## src/rtl/watch_countdown_timer_pkg.sv

```systemverilog
// Shared definitions for the watch countdown timer: FSM encodings, BCD digit constants,
// the BCD time record and a per-digit clamp helper.
package watch_countdown_timer_pkg;

  localparam logic [1:0] StIdle    = 2'd0;
  localparam logic [1:0] StRun     = 2'd1;
  localparam logic [1:0] StPause   = 2'd2;
  localparam logic [1:0] StExpired = 2'd3;

  localparam logic [3:0] BcdZero    = 4'd0;
  localparam logic [3:0] BcdOne     = 4'd1;
  localparam logic [3:0] BcdFiveMax = 4'd5;
  localparam logic [3:0] BcdNine    = 4'd9;

  typedef struct packed {
    logic [3:0] hh_t;
    logic [3:0] hh_u;
    logic [3:0] mm_t;
    logic [3:0] mm_u;
    logic [3:0] ss_t;
    logic [3:0] ss_u;
  } bcd_time_t;

  function automatic logic [3:0] clamp_digit(input logic [3:0] d, input logic [3:0] max_d);
    return (d > max_d) ? max_d : d;
  endfunction

endpackage

```

## src/rtl/bcd_down_digit.sv

```systemverilog
// One BCD down-counting digit: loads a clamped init value, wraps 0 -> MAX on decrement and
// reports a combinational borrow to the next more significant digit.
module bcd_down_digit
  import watch_countdown_timer_pkg::*;
#(
  parameter int unsigned MAX = 9
) (
  input  logic       clk,
  input  logic       reset,
  input  logic       load,
  input  logic [3:0] init,
  input  logic       dec,
  output logic [3:0] digit,
  output logic       borrow
);

  localparam logic [3:0] MaxDigit = 4'(MAX);

  logic [3:0] digit_q;
  logic [3:0] digit_d;

  always_comb begin
    digit_d = digit_q;
    if (load) begin
      digit_d = clamp_digit(init, MaxDigit);
    end else if (dec) begin
      digit_d = (digit_q == BcdZero) ? MaxDigit : digit_q - BcdOne;
    end
  end

  always_ff @(posedge clk) begin
    if (reset) begin
      digit_q <= BcdZero;
    end else begin
      digit_q <= digit_d;
    end
  end

  assign digit  = digit_q;
  assign borrow = dec & (digit_q == BcdZero);

endmodule

```

## src/rtl/watch_countdown_timer.sv

```systemverilog
// HH:MM:SS BCD countdown timer with IDLE/RUN/PAUSE/EXPIRED control and a one-cycle done pulse.
// Optional TIMER_AUTORELOAD_EN: a tick in EXPIRED reloads the last set value and resumes running.
module watch_countdown_timer
  import watch_countdown_timer_pkg::*;
#(
  parameter int unsigned HOUR_MAX = 23
) (
  input  logic       clk,
  input  logic       reset,
  input  logic       tick,
  input  logic       start_resume,
  input  logic       stop,
  input  logic       set,
  input  logic [3:0] init_hh_t,
  input  logic [3:0] init_hh_u,
  input  logic [3:0] init_mm_t,
  input  logic [3:0] init_mm_u,
  input  logic [3:0] init_ss_t,
  input  logic [3:0] init_ss_u,
  output logic [3:0] hh_t,
  output logic [3:0] hh_u,
  output logic [3:0] mm_t,
  output logic [3:0] mm_u,
  output logic [3:0] ss_t,
  output logic [3:0] ss_u,
  output logic       running,
  output logic       paused,
  output logic       expired,
  output logic       done
);

  localparam logic [6:0] HourMax  = 7'(HOUR_MAX);
  localparam logic [3:0] HourMaxT = 4'(HOUR_MAX / 10);
  localparam logic [3:0] HourMaxU = 4'(HOUR_MAX % 10);

  logic [1:0] state_q, state_d;
  logic       done_q, done_d;
  logic       count_dec;
  logic       reload;
  logic       snap_valid;
  logic       load;
  logic       count_zero;
  logic       count_one;

  logic [3:0] init_hh_t9, init_hh_u9;
  logic [6:0] init_hours;
  bcd_time_t  init_clamped;
  bcd_time_t  load_val;
  bcd_time_t  count;

  logic ss_u_borrow, ss_t_borrow, mm_u_borrow, mm_t_borrow, hh_u_borrow;
  logic unused_hh_t_borrow;

  // Hours clamp on the two-digit value, after each digit has been forced into BCD range.
  always_comb begin
    init_hh_t9 = clamp_digit(init_hh_t, BcdNine);
    init_hh_u9 = clamp_digit(init_hh_u, BcdNine);
    init_hours = 7'(init_hh_t9) * 7'd10 + 7'(init_hh_u9);
    if (init_hours > HourMax) begin
      init_clamped.hh_t = HourMaxT;
      init_clamped.hh_u = HourMaxU;
    end else begin
      init_clamped.hh_t = init_hh_t9;
      init_clamped.hh_u = init_hh_u9;
    end
    init_clamped.mm_t = clamp_digit(init_mm_t, BcdFiveMax);
    init_clamped.mm_u = clamp_digit(init_mm_u, BcdNine);
    init_clamped.ss_t = clamp_digit(init_ss_t, BcdFiveMax);
    init_clamped.ss_u = clamp_digit(init_ss_u, BcdNine);
  end

`ifdef TIMER_AUTORELOAD_EN
  bcd_time_t snap_q;

  always_ff @(posedge clk) begin
    if (reset) begin
      snap_q <= '0;
    end else if (set) begin
      snap_q <= init_clamped;
    end
  end

  assign snap_valid = (snap_q != '0);
  assign load_val   = reload ? snap_q : init_clamped;
`else
  assign snap_valid = 1'b0;
  assign load_val   = init_clamped;
`endif

  assign count      = '{hh_t: hh_t, hh_u: hh_u, mm_t: mm_t, mm_u: mm_u, ss_t: ss_t, ss_u: ss_u};
  assign count_zero = (count == '0);
  assign count_one  = (count == 24'h00_00_01);
  assign load       = set | reload;

  // Ticks are honoured only when no higher-priority control acts on the same edge.
  always_comb begin
    state_d   = state_q;
    done_d    = 1'b0;
    count_dec = 1'b0;
    reload    = 1'b0;
    if (set) begin
      state_d = StIdle;
    end else if (stop) begin
      if (state_q == StRun) begin
        state_d = StPause;
      end
    end else begin
      case (state_q)
        StIdle: begin
          if (start_resume && !count_zero) begin
            state_d = StRun;
          end
        end
        StRun: begin
          if (!start_resume) begin
            state_d = StPause;
          end else if (tick && !count_zero) begin
            count_dec = 1'b1;
            if (count_one) begin
              state_d = StExpired;
              done_d  = 1'b1;
            end
          end
        end
        StPause: begin
          if (start_resume) begin
            state_d = StRun;
          end
        end
        StExpired: begin
          if (tick && snap_valid) begin
            reload  = 1'b1;
            state_d = StRun;
          end
        end
        default: state_d = StIdle;
      endcase
    end
  end

  always_ff @(posedge clk) begin
    if (reset) begin
      state_q <= StIdle;
      done_q  <= 1'b0;
    end else begin
      state_q <= state_d;
      done_q  <= done_d;
    end
  end

  bcd_down_digit #(.MAX(9)) u_ss_u (
    .clk    (clk),
    .reset  (reset),
    .load   (load),
    .init   (load_val.ss_u),
    .dec    (count_dec),
    .digit  (ss_u),
    .borrow (ss_u_borrow)
  );

  bcd_down_digit #(.MAX(5)) u_ss_t (
    .clk    (clk),
    .reset  (reset),
    .load   (load),
    .init   (load_val.ss_t),
    .dec    (ss_u_borrow),
    .digit  (ss_t),
    .borrow (ss_t_borrow)
  );

  bcd_down_digit #(.MAX(9)) u_mm_u (
    .clk    (clk),
    .reset  (reset),
    .load   (load),
    .init   (load_val.mm_u),
    .dec    (ss_t_borrow),
    .digit  (mm_u),
    .borrow (mm_u_borrow)
  );

  bcd_down_digit #(.MAX(5)) u_mm_t (
    .clk    (clk),
    .reset  (reset),
    .load   (load),
    .init   (load_val.mm_t),
    .dec    (mm_u_borrow),
    .digit  (mm_t),
    .borrow (mm_t_borrow)
  );

  bcd_down_digit #(.MAX(9)) u_hh_u (
    .clk    (clk),
    .reset  (reset),
    .load   (load),
    .init   (load_val.hh_u),
    .dec    (mm_t_borrow),
    .digit  (hh_u),
    .borrow (hh_u_borrow)
  );

  // The count never decrements past 00:00:00, so the top hours digit never borrows.
  bcd_down_digit #(.MAX(HOUR_MAX / 10)) u_hh_t (
    .clk    (clk),
    .reset  (reset),
    .load   (load),
    .init   (load_val.hh_t),
    .dec    (hh_u_borrow),
    .digit  (hh_t),
    .borrow (unused_hh_t_borrow)
  );

  assign running = (state_q == StRun);
  assign paused  = (state_q == StPause);
  assign expired = (state_q == StExpired);
  assign done    = done_q;

endmodule

```

## config.mk

```make
export PLATFORM = asap7
export DESIGN_NAME = watch_countdown_timer
export DESIGN_NICKNAME = d
export VERILOG_FILES = /design/src/rtl/watch_countdown_timer_pkg.sv /design/src/rtl/bcd_down_digit.sv /design/src/rtl/watch_countdown_timer.sv
export SDC_FILE = /design/constraint.sdc
export NUM_CORES = 1
export LEC_CHECK = 0
export BUFFER_PORTS_ARGS = -buffer_cell BUFx2_ASAP7_75t_R
export CAP_MARGIN = 10
export CORE_ASPECT_RATIO = 1.25
export CORE_MARGIN = 0.75
export CORE_UTILIZATION = 57
export CORNER = BC
export DETAILED_ROUTE_END_ITERATION = 16
export PLACE_DENSITY = 0.95
export SYNTH_ARGS = -nofsm -noshare
export SYNTH_HDL_FRONTEND = slang
export SYNTH_HIERARCHICAL = 1
export SYNTH_MINIMUM_KEEP_SIZE = 0
export SYNTH_SLANG_ARGS = --single-unit
```

## constraint.sdc

```tcl
# times in ps, capacitances in fF
create_clock -name clk -period 837 [get_ports clk]
set_input_delay 41.85 -clock clk [delete_from_list [all_inputs] [get_ports clk]]
set_output_delay 41.85 -clock clk [all_outputs]
set_load 1 [all_outputs]
```

# Word-level counts from Yosys, hierarchy flattened
# Index checks and enable logic that the tools add are counted.
# Widths: inputs -> output; s select.
[op_classes] addsub=7 n_mul=1 div=0 magnitude_cmp=13 n_eq_ne=10 shift=0 muxes=45 bitwise_logic=8 reduce_logical=20
[op_table] op="$mux 4" n=30
[op_table] op="$gt 4x4->1 const B" n=7
[op_table] op="$eq 24x1->1 const B" n=1
[op_table] op="$logic_not 24->1" n=1
[op_table] op="$logic_not 4->1" n=6
[op_table] op="$sub 4x1->4 const B" n=6
[op_table] op="$gt 4x3->1 const B" n=4
[op_table] op="$mux 2" n=7
[op_table] op="$reduce_bool 2->1" n=6
[op_table] op="$mux 8" n=1
[op_table] op="$ne 4x3->1 const B" n=2
[op_table] op="$add 7x4->7" n=1
[op_table] op="$gt 7x5->1 const B" n=1
[op_table] op="$mul 4x3->6 const B" n=1
[op_table] op="$mux 1" n=6
[op_table] op="$ne 3x3->1 const B" n=2
[op_table] op="$pmux 2 s3" n=1
[op_table] op="$reduce_and 6->1" n=1
[op_table] op="$reduce_or 6->1" n=1
[op_table] op="$and 1x1->1" n=5
[op_table] op="$eq 2x2->1 const B" n=2
[op_table] op="$gt 4x2->1 const B" n=1
[op_table] op="$not 1->1" n=3
[op_table] op="$eq 2x1->1 const B" n=1
[op_table] op="other kinds (6)" n=7
[word_totals] ff_bits=27 latch_bits=0 ram_bits=0 mem_bits_ro=0 out_inout_bits=28 mem_count=0

# Longest topological paths before layout
# Gate-level depths: netlist (run 1).
[logic_depth] depth_word=15 mapped_depth=18 depth_no_buf=18

# Hierarchy
# The synthesis (run 1) kept the hierarchy.
[by_module_without_submodules] mod="bcd_down_digit at u_hh_u ..." instances=3 cells_each=33 area_each_um2=4.184
[by_module_without_submodules] mod="bcd_down_digit at u_mm_t ..." instances=2 cells_each=34 area_each_um2=3.966
[by_module_without_submodules] mod="watch_countdown_timer" instances=1 cells_each=74 area_each_um2=6.926
[by_module_without_submodules] mod="bcd_down_digit at u_hh_t" instances=1 cells_each=29 area_each_um2=3.368

# Worst setup path before layout (run 1)
# OpenSTA, ideal clock, no wires.
[synth_path] path_type="reg-to-reg" start="reg u_ss_u.digit_q[1], in the netlist u_ss_u/digit[1]" end="reg u_hh_t.digit_q[2], in the netlist u_hh_t/digit[2]" arrival_time_ps=448.9 setup_slack_ps=372.9 path_stages_with_launch=19 n_path_buf=0 period_less_slack_ps=464.1 cell_sequence="DFFHQNx1 -> INVx1 -> OR4x1 -> OR5x1 -> OR4x1 -> AND3x1 -> AND4x1 -> AND2x2 -> AND4x2 -> AND2x2 -> AND4x1 -> AND2x2 -> AND4x2 -> AND2x2 -> AND4x1 -> AND2x2 -> AND3x4 -> AND3x1 -> OA211x2"
[synth_via] elab_chain_len=14 elab_cells_between_ends=15 cone_classes="mux (5); bitwise (5); reduce/logical (5)"
[synth_rtl] item="start: declaration" line_no="bcd_down_digit.sv:19" source="logic [3:0] digit_q;"
[synth_rtl] item="start signal: assignment" line_no="bcd_down_digit.sv:33" source="digit_q <= BcdZero;"
[synth_rtl] item="start signal: assignment" line_no="bcd_down_digit.sv:35" source="digit_q <= digit_d;"
[synth_rtl] item="$logic_not 24->1" line_no="watch_countdown_timer.sv:91" source="assign count_zero = (count == '0);"
[synth_rtl] item="$logic_not 1->1" line_no="watch_countdown_timer.sv:117" source="end else if (tick && !count_zero) begin"
[synth_rtl] item="$logic_and 1x1->1" line_no="watch_countdown_timer.sv:117"
[synth_rtl] item="$mux 1" line_no="watch_countdown_timer.sv:117"
[synth_rtl] item="$mux 1" line_no="watch_countdown_timer.sv:115" source="if (!start_resume) begin"
[synth_rtl] item="$mux 1" line_no="watch_countdown_timer.sv:108" source="case (state_q)"
[synth_rtl] item="$mux 1" line_no="watch_countdown_timer.sv:103" source="end else if (stop) begin"
[synth_rtl] item="$mux 1" line_no="watch_countdown_timer.sv:101" source="if (set) begin"
[synth_rtl] item="via count_dec" line_no="watch_countdown_timer.sv:38" source="logic count_dec;"
[synth_rtl] item="[... 1 more ...]"
[synth_rtl] item="via ss_u_borrow" line_no="watch_countdown_timer.sv:51" source="logic ss_u_borrow, ss_t_borrow, mm_u_borrow, mm_t_borrow, hh_u_borrow;"
[synth_rtl] item="[... 1 more ...]"
[synth_rtl] item="via ss_t_borrow" line_no="watch_countdown_timer.sv:51"
[synth_rtl] item="$and 1x1->1" line_no="bcd_down_digit.sv:40" source="assign borrow = dec & (digit_q == BcdZero);"
[synth_rtl] item="via mm_u_borrow" line_no="watch_countdown_timer.sv:51"
[synth_rtl] item="$and 1x1->1" line_no="bcd_down_digit.sv:40"
[synth_rtl] item="via mm_t_borrow" line_no="watch_countdown_timer.sv:51"
[synth_rtl] item="$and 1x1->1" line_no="bcd_down_digit.sv:40"
[synth_rtl] item="via hh_u_borrow" line_no="watch_countdown_timer.sv:51"
[synth_rtl] item="$reduce_bool 2->1 (no source line)"
[synth_rtl] item="end signal: assignment" line_no="bcd_down_digit.sv:33"
[synth_rtl] item="end signal: assignment" line_no="bcd_down_digit.sv:35"
[synth_rtl] item="end: declaration" line_no="bcd_down_digit.sv:19"
# The timed path passes the listed nets, and every way through them passes these cells.
# A chain may end at the register's enable or synchronous reset.

# Worst setup path in the final report (run 1)
[layout_path] start="reg u_mm_u.digit_q[1], in the netlist u_mm_u/digit[1]" end="reg u_hh_t.digit_q[2], in the netlist u_hh_t/digit[2]"
[layout_via] elab_chain_len=14 elab_cells_between_ends=15 cone_classes="mux (5); bitwise (5); reduce/logical (5)"
[layout_rtl] item="start: declaration" line_no="bcd_down_digit.sv:19"
[layout_rtl] item="start signal: assignment" line_no="bcd_down_digit.sv:33"
[layout_rtl] item="start signal: assignment" line_no="bcd_down_digit.sv:35"
[layout_rtl] item="$logic_not 24->1" line_no="watch_countdown_timer.sv:91"
[layout_rtl] item="$logic_not 1->1" line_no="watch_countdown_timer.sv:117"
[layout_rtl] item="$logic_and 1x1->1" line_no="watch_countdown_timer.sv:117"
[layout_rtl] item="$mux 1" line_no="watch_countdown_timer.sv:117"
[layout_rtl] item="$mux 1" line_no="watch_countdown_timer.sv:115"
[layout_rtl] item="$mux 1" line_no="watch_countdown_timer.sv:108"
[layout_rtl] item="$mux 1" line_no="watch_countdown_timer.sv:103"
[layout_rtl] item="$mux 1" line_no="watch_countdown_timer.sv:101"
[layout_rtl] item="via count_dec" line_no="watch_countdown_timer.sv:38"
[layout_rtl] item="[... 1 more ...]"
[layout_rtl] item="via ss_u_borrow" line_no="watch_countdown_timer.sv:51"
[layout_rtl] item="[... 1 more ...]"
[layout_rtl] item="via ss_t_borrow" line_no="watch_countdown_timer.sv:51"
[layout_rtl] item="$and 1x1->1" line_no="bcd_down_digit.sv:40"
[layout_rtl] item="via mm_u_borrow" line_no="watch_countdown_timer.sv:51"
[layout_rtl] item="$and 1x1->1" line_no="bcd_down_digit.sv:40"
[layout_rtl] item="via mm_t_borrow" line_no="watch_countdown_timer.sv:51"
[layout_rtl] item="$and 1x1->1" line_no="bcd_down_digit.sv:40"
[layout_rtl] item="via hh_u_borrow" line_no="watch_countdown_timer.sv:51"
[layout_rtl] item="$reduce_bool 2->1 (no source line)"
# The timed path passes the listed nets, and every way through them passes these cells.

==> out/summary.md, run 1 <==
In this run the critical register-to-register path is captured at u_hh_t/digit[2]. The switching portion of total power is 31.0%. Routing layer with the top usage in global route: M3. VDD sags by at most 0.715 mV. The worst register-to-register path begins at u_mm_u/digit[1].

The number of max-capacitance violations reported was 0; the post-route clock period utilization was 57.9%. The net count of the finished layout is 365. TritonCTS created 3 clock buffers. Buffers added to address setup during post-CTS repair amount to 0. The logs give 2415 for the via count of the first global-routing pass and 0 for the number of pins exceeding their max-slew limit in the final report.

In this run the cell area measured after placement is 36.5 sq um. For the final-layout setup total negative slack, the log shows 0 ps. The die is 9.70 um tall. No sink is reached through more buffers than the 2 on the longest clock path.

The tools report the type of origin of the critical path as a flop. The flow ran to the end, and the final reports show no timing, DRC or antenna violations. Combinational share of power: 28.6%. The cell area after technology mapping was 30.7 sq um; the area of the placeable core was 52.9 sq um. The analysis attributes to cell leakage a power of 22.0 nW. The floorplan has 30 rows. The buffer type at the clock tree root is BUFx2. The top-level port count is 58. For the clock share of power, the log shows 20.0%. In this run, flip-flops and latches consume 51.4% of the power.

The run gives 18.0% as the M2 track utilization from global routing. From synthesis to final layout, the design area changed by 20.0%. In this run the register-to-register setup slack is 352 ps. Setup violations remaining at the end of the flow were counted as 0.

For this run, the top clock speed supported by timing is 2060 MHz. Detailed-placement wirelength estimate: 467 um. Global routing consumed, on the M4 layer, 1.93% of the routing resources. For the number of H-tree branching levels, the log shows 1. For the worst setup path, the data required time is 867 ps. The post-route netlist has 42.8% of its cells at a drive strength greater than 1. Violation count after the first detailed-routing iteration: 51. For the number of clock sinks, the log shows 27. Between clock sinks in the finished design, the worst skew comes to 3.21 ps.

The register clock-pin slew on the reported worst setup and hold paths was 33 ps. After global routing the overflow that remains totals 0. The path class of the tightest hold or removal check is input port to flop. The final layout contains routed wiring with a total length of 568 um.

The starting density of the core was 58.0%. Classification of the worst setup path: flop to flop. Dividing the detail-routed wire length by the instance count gives 1.44 um.

Counting instances, the worst hold path has a depth of 3. The number of antenna repair diodes came out at 0. The number of placed instances, taps included, is 390. STA classifies the critical path endpoint as a flop.

For this run, global-route usage on M3 was measured as 19.7%. The tools report the hold buffer count at cts as 0. Global placer's final weighted congestion: 0.543. The analysis attributes to net switching a power of 0.0000330 W. The logs give 0 for the final number of hold-violating endpoints and 8.97% for the total routing usage reported by global routing. Once the clock tree was built, the resizer swapped 0 gates to a different size.

The power density over the cells came out at 2890 nW/um^2. The synthesized area per cell is 0.114 sq um. The clock period minus worst slack is 485 ps, and the transition time at the pin with the least slew margin is 145 ps. The area of the die is 78.2 sq um, and the total internal power is 0.0000734 W. Measured against its own limit, the worst slew margin works out to 54.7%. The floorplan die width is 8.06 um. The number of cells on the worst reg-to-reg path is 18.

The filler cells instantiated in the layout total 273. The count of nets left with antenna violations once routing finished came out at 0. The number of warnings reported in the yosys synthesis log came out at 38. The mean number of vias per cell works out to 6.33. The first detailed-routing pass ran for 2 iterations.

The path with the worst hold slack has its endpoint at u_ss_u/digit[2]. The gate count after technology mapping came out at 269. The routed layout has 2493 vias. The tools report the pin count of the biggest net entering global routing as 43.

Setup repair after global routing left no endpoint under its margin. Overall power consumption after layout is estimated at 0.000106 W. TritonCTS built the clock tree. With fillers left out, the area of the finished cells amounts to 36.8 sq um. The top fanout value on the critical path was 5; the wire length of the first global-routing pass was 966 um. The count of input and output buffers came out at 57. The logs give 394 for the count of non-filler cells in the finished layout and 38 ps for the insertion delay to the later sink of the worst-skew pair. For the remaining routing DRC violations, the log shows 0. The hold slack is 27.4 ps, and the data arrival time of the critical path is 515 ps. The start point of the worst hold path was init_ss_u[3].
==> placed cells by master (no fill, tap or decap), types with 8 or more instances in the layout <==
cell type	instances
OA211x2	10
OR2x2	10
NOR2x1	23
AND2x2	19
AO21x1	10
TIELOx1	8
OR4x1	11
OR3x1	15
AOI211x1	8
DFFHQNx1	27
BUFx2	61
OA21x2	10
NAND2x1	16
INVx1	50
==> layer usage <==
metal  share of wire, %  vias up  wire (um)
M1                    -     1044          -
M2                   35     1278        201
M3                   51      140        289
M4                  9.0       31         51
M5                  4.4        0         25
M6                    0        0          0
M7                    0        -          0
==> flip-flops by register name, indices dropped and copies added, names as in the netlist <==
name / cells
u_hh_t/digit: 4
u_ss_u/digit: 4
u_mm_t/digit: 4
state_q: 2
u_mm_u/digit: 4
u_ss_t/digit: 4
done: 1
u_hh_u/digit: 4
==> layout make-up <==
cell class	instances	area (sq um)	area share [%]
Timing Repair Buffer	57	4.16	11.3
Clock buffer	4	0.292	0.792
Inverter	57	2.62	7.13
Tap cell	60	1.75	4.75
Tie cell	8	0.350	0.950
Sequential cell	27	7.87	21.4
Multi-Input combinational cell	181	19.8	53.7
==> critical path, stage by stage (launching register included) <==
cell and delay, ps:
DFFHQNx1 52, INVx1 20, OR4x1 20, OR2x2 18, OR4x1 13, AND3x1 28
AND4x1 30, AND2x2 23, AND4x2 30, AND2x2 22, AND4x1 30, AND2x2 23
AND4x2 29, AND2x2 22, AND4x1 29, AND2x2 24, AND3x4 23, AND3x1 17
OA211x2 18
==> power groups by stage <==
| stage | registers [W] | logic (W) | clock network (W) |
|---|---|---|---|
| 2_1_floorplan | 0.0000560 | 0.0000211 | 0 |
| 3_3_place_gp | 0.0000564 | 0.0000300 | 0 |
| 3_5_place_dp | 0.0000565 | 0.0000303 | 0 |
| 4_1_cts | 0.0000547 | 0.0000304 | 0.0000214 |
| 5_1_grt | 0.0000550 | 0.0000318 | 0.0000223 |
| 6_report | 0.0000547 | 0.0000304 | 0.0000213 |
==> metrics by stage <==
step | utilization, % | setup WS, ps
2_1_floorplan | - | 374
3_3_place_gp | 69.0 | 354
3_5_place_dp | 69.0 | 351
4_1_cts | 69.6 | 355
5_1_grt | 69.6 | 340
6_report | 69.6 | 352
==> how the worst max path moves through the flow <==
| stage | depth (start not counted) | end | slack [ps] | from |
|---|---|---|---|---|
| floorplan | 18 | u_hh_t/digit[2] | 374 | u_ss_u/digit[1] |
| global placement | 16 | u_hh_t/digit[2] | 354 | set |
| detailed placement | 16 | u_hh_t/digit[2] | 351 | set |
| CTS | 18 | u_hh_t/digit[2] | 355 | u_ss_u/digit[1] |
| global route | 18 | u_hh_t/digit[2] | 340 | u_ss_u/digit[1] |
| finish | 18 | u_hh_t/digit[2] | 352 | u_mm_u/digit[1] |
(Power assumes the default switching activity.)
==> run 2, diff against run 1 <==
--- a/config.mk
+++ b/config.mk
@@ -9,10 +9,10 @@
 export CAP_MARGIN = 10
 export CORE_ASPECT_RATIO = 1.25
 export CORE_MARGIN = 0.75
-export CORE_UTILIZATION = 57
+export CORE_UTILIZATION = 55
 export CORNER = BC
 export DETAILED_ROUTE_END_ITERATION = 16
-export PLACE_DENSITY = 0.95
+export PLACE_DENSITY = 0.92
 export SYNTH_ARGS = -nofsm -noshare
 export SYNTH_HDL_FRONTEND = slang
 export SYNTH_HIERARCHICAL = 1
==> constraint.sdc (replaced) <==
# times in ps, capacitances in fF
create_clock -name clk -period 510 [get_ports clk]
set_input_delay 25.5 -clock clk [delete_from_list [all_inputs] [get_ports clk]]
set_output_delay 25.5 -clock clk [all_outputs]
set_load 1 [all_outputs]
==> out/summary.md, run 2 (synthesis results as in run 1) <==
The run finished with clean final reports. The setup slack of the worst register-to-register path is 31 ps, and the remaining routing DRC violations is 0. The power density over the cells was 4710 nW/um^2; the number of pins exceeding their max-slew limit in the final report was 0. The run gives 0 as the final number of hold-violating endpoints.

Counting tap cells, the placed design contains a total of 393 instances. For the post-CTS setup buffer count, the log shows 0. The detailed router placed 2520 vias in this run.

The die is 8.18 um wide. The run gives 0 as the number of antenna repair diodes. The detailed-placement wirelength estimate was 508 um. Once detail routing completed, the nets flagged for antenna violations numbered 0. The number of max-capacitance violations reported was 0.

STA puts the critical path data required time at 540 ps. At the end of the flow the core is filled with cells to 68.9%. In the routed layout, each cell is associated on average with a via count of 6.35.

The routed design has 608 um of wire. The clock reaches the later pin of the worst-skew pair after 37 ps. TritonCTS built the clock tree. For this run, the detailed router's first-pass iteration total came to 2. The tools report the buffer type at the clock tree root as BUFx2. The average wire per standard cell was 1.53 um; the count of non-filler cells in the finished layout was 397. The most frequent standard cell in the layout excluding fill and tap cells is BUFx2. The type of origin of the critical path is a flop. The clock skew after layout is 3.62 ps, and the logic depth of the worst register-to-register path is 18. After global routing the overflow that remains totals 0. By startpoint and endpoint, the worst setup path is classified as flop to flop. The tools report the via count of the first global-routing pass as 2521. The leakage power total is 22.3 nW, and the number of clock sinks is 27.

The logs give 53.8 sq um for the area of the placeable core and 69.3% for the relative slew slack. The height of the die is 9.85 um. For the worst setup path, the data arrival time is 509 ps. The worst hold path begins at init_ss_u[3].

Gates resized during post-CTS repair numbered 0. The first global-routing pass estimated 1020 um of wire. The tools report the top-level port count as 58.

The tools report the number of setup violations in the final report as 0. The path with the worst hold slack has its endpoint at u_ss_u/digit[2]. Derived from the worst setup path, the maximum achievable clock frequency is 2090 MHz.

The hold buffer count at cts is 0, and the top fanout value on the critical path is 5. The cell depth of the worst min-delay path was 3; the number of placement rows was 30. The fill cell total of the finished layout is 315. The tools report the nature of the critical path endpoint as a flop. Across the VDD grid, the largest voltage drop is 1.29 mV.

The library cells used most frequently in the layout, excluding fill and tap cells, are BUFx2, INVx1, DFFHQNx1. The final critical path takes up 94.0% of the cycle. The logs give 1 for the number of H-tree branching levels and 80.6 sq um for the area of the die. During placement, the flow inserted port buffers numbering 57. The maximum number of buffers from clock root to sink is 2. The endpoint of the worst register-to-register path is u_hh_t/digit[2].

Setup repair after global routing left no endpoint under its margin. Once the floorplan was initialized, standard cells occupied 57.0% of the core. Worst min-delay path category: input port to flop.

For the pin with the worst max-slew slack, the measured transition is 98.3 ps. The final layout contains 368 nets. The number of clock buffers added by TritonCTS is 3.

In this run the critical register-to-register path is launched from u_hh_u/digit[1]. The violation count after the first detailed-routing iteration is 52, and the global placer's final weighted congestion is 0.537. After layout, the minimum clock period comes to 479 ps. The register clock-pin slew on the reported worst setup and hold paths is 33 ps. In the final layout, the share of cells above drive strength 1 is 43.3%.

Area overhead of the layout relative to synthesis: 20.9%. Entering global routing, the biggest net connects 42 pins. Summed over all failing endpoints, the final setup total negative slack is 0 ps. The tools report the total routing usage reported by global routing as 9.47%.
## run 2: metrics by stage
step,hold WS [ps],cell area [sq um],worst slack (ps),power (W)
after global routing,9.91,37.1,18.8,0.000180
after global placement,48.4,36.8,35.5,0.000142
final,10.9,37.1,30.5,0.000175
after floorplan,20.8,31.0,46.7,0.000127
after CTS,10.7,37.1,32.2,0.000175
after detailed placement,48.7,36.8,30.7,0.000143
## run 2: critical path, cell delays in order (launching register included)
cell and delay (ps):
DFFHQNx1 51, INVx1 19, OR4x1 16, OR4x1 20, OR4x1 15, AND3x1 28
AND4x1 30, AND2x2 23, AND4x2 29, AND2x2 22, AND4x1 30, AND2x2 23
AND4x2 29, AND2x2 22, AND4x1 30, AND2x2 24, AND3x4 23, AND3x1 18
OA211x2 19
## run 2: worst max-delay path by stage
stage | slack (ps) | to | start | depth (start not counted)
finish | 31 | u_hh_t/digit[2] | u_hh_u/digit[1] | 18
global route | 19 | u_hh_t/digit[2] | u_ss_u/digit[1] | 18
CTS | 32 | u_hh_t/digit[2] | u_ss_u/digit[1] | 18
detailed placement | 31 | u_hh_t/digit[2] | u_ss_u/digit[1] | 18
global placement | 35 | u_hh_t/digit[2] | u_ss_u/digit[1] | 18
floorplan | 47 | u_hh_t/digit[2] | u_ss_u/digit[1] | 18
## run 2: metal layers
metal	wire length, um	share of wire, %	global-route usage, %	vias up
M7	0	0	0	-
M2	201	33	17.9	1308
M1	-	-	-	1050
M6	0	0	0	0
M3	334	55	22.4	133
M5	21	3.5	2.98	0
M4	50	8.2	2.16	29
## run 2: power by group
group / switching (W) / internal, W / leakage [nW] / total [W]
Clock: 0.0000238 / 0.0000106 / 0.174 / 0.0000344
Sequential: 0.00000597 / 0.0000833 / 4.36 / 0.0000893
Combinational: 0.0000243 / 0.0000269 / 17.7 / 0.0000512
## run 2: cell type report
type                            instances  area, sq um  share of cell area [%]
Timing Repair Buffer                   60         4.42                    11.9
Sequential cell                        27         7.87                    21.2
Tap cell                               60         1.75                    4.72
Tie cell                                8        0.350                   0.943
Clock buffer                            4        0.292                   0.786
Inverter                               57         2.62                    7.08
Multi-Input combinational cell        181         19.8                    53.3
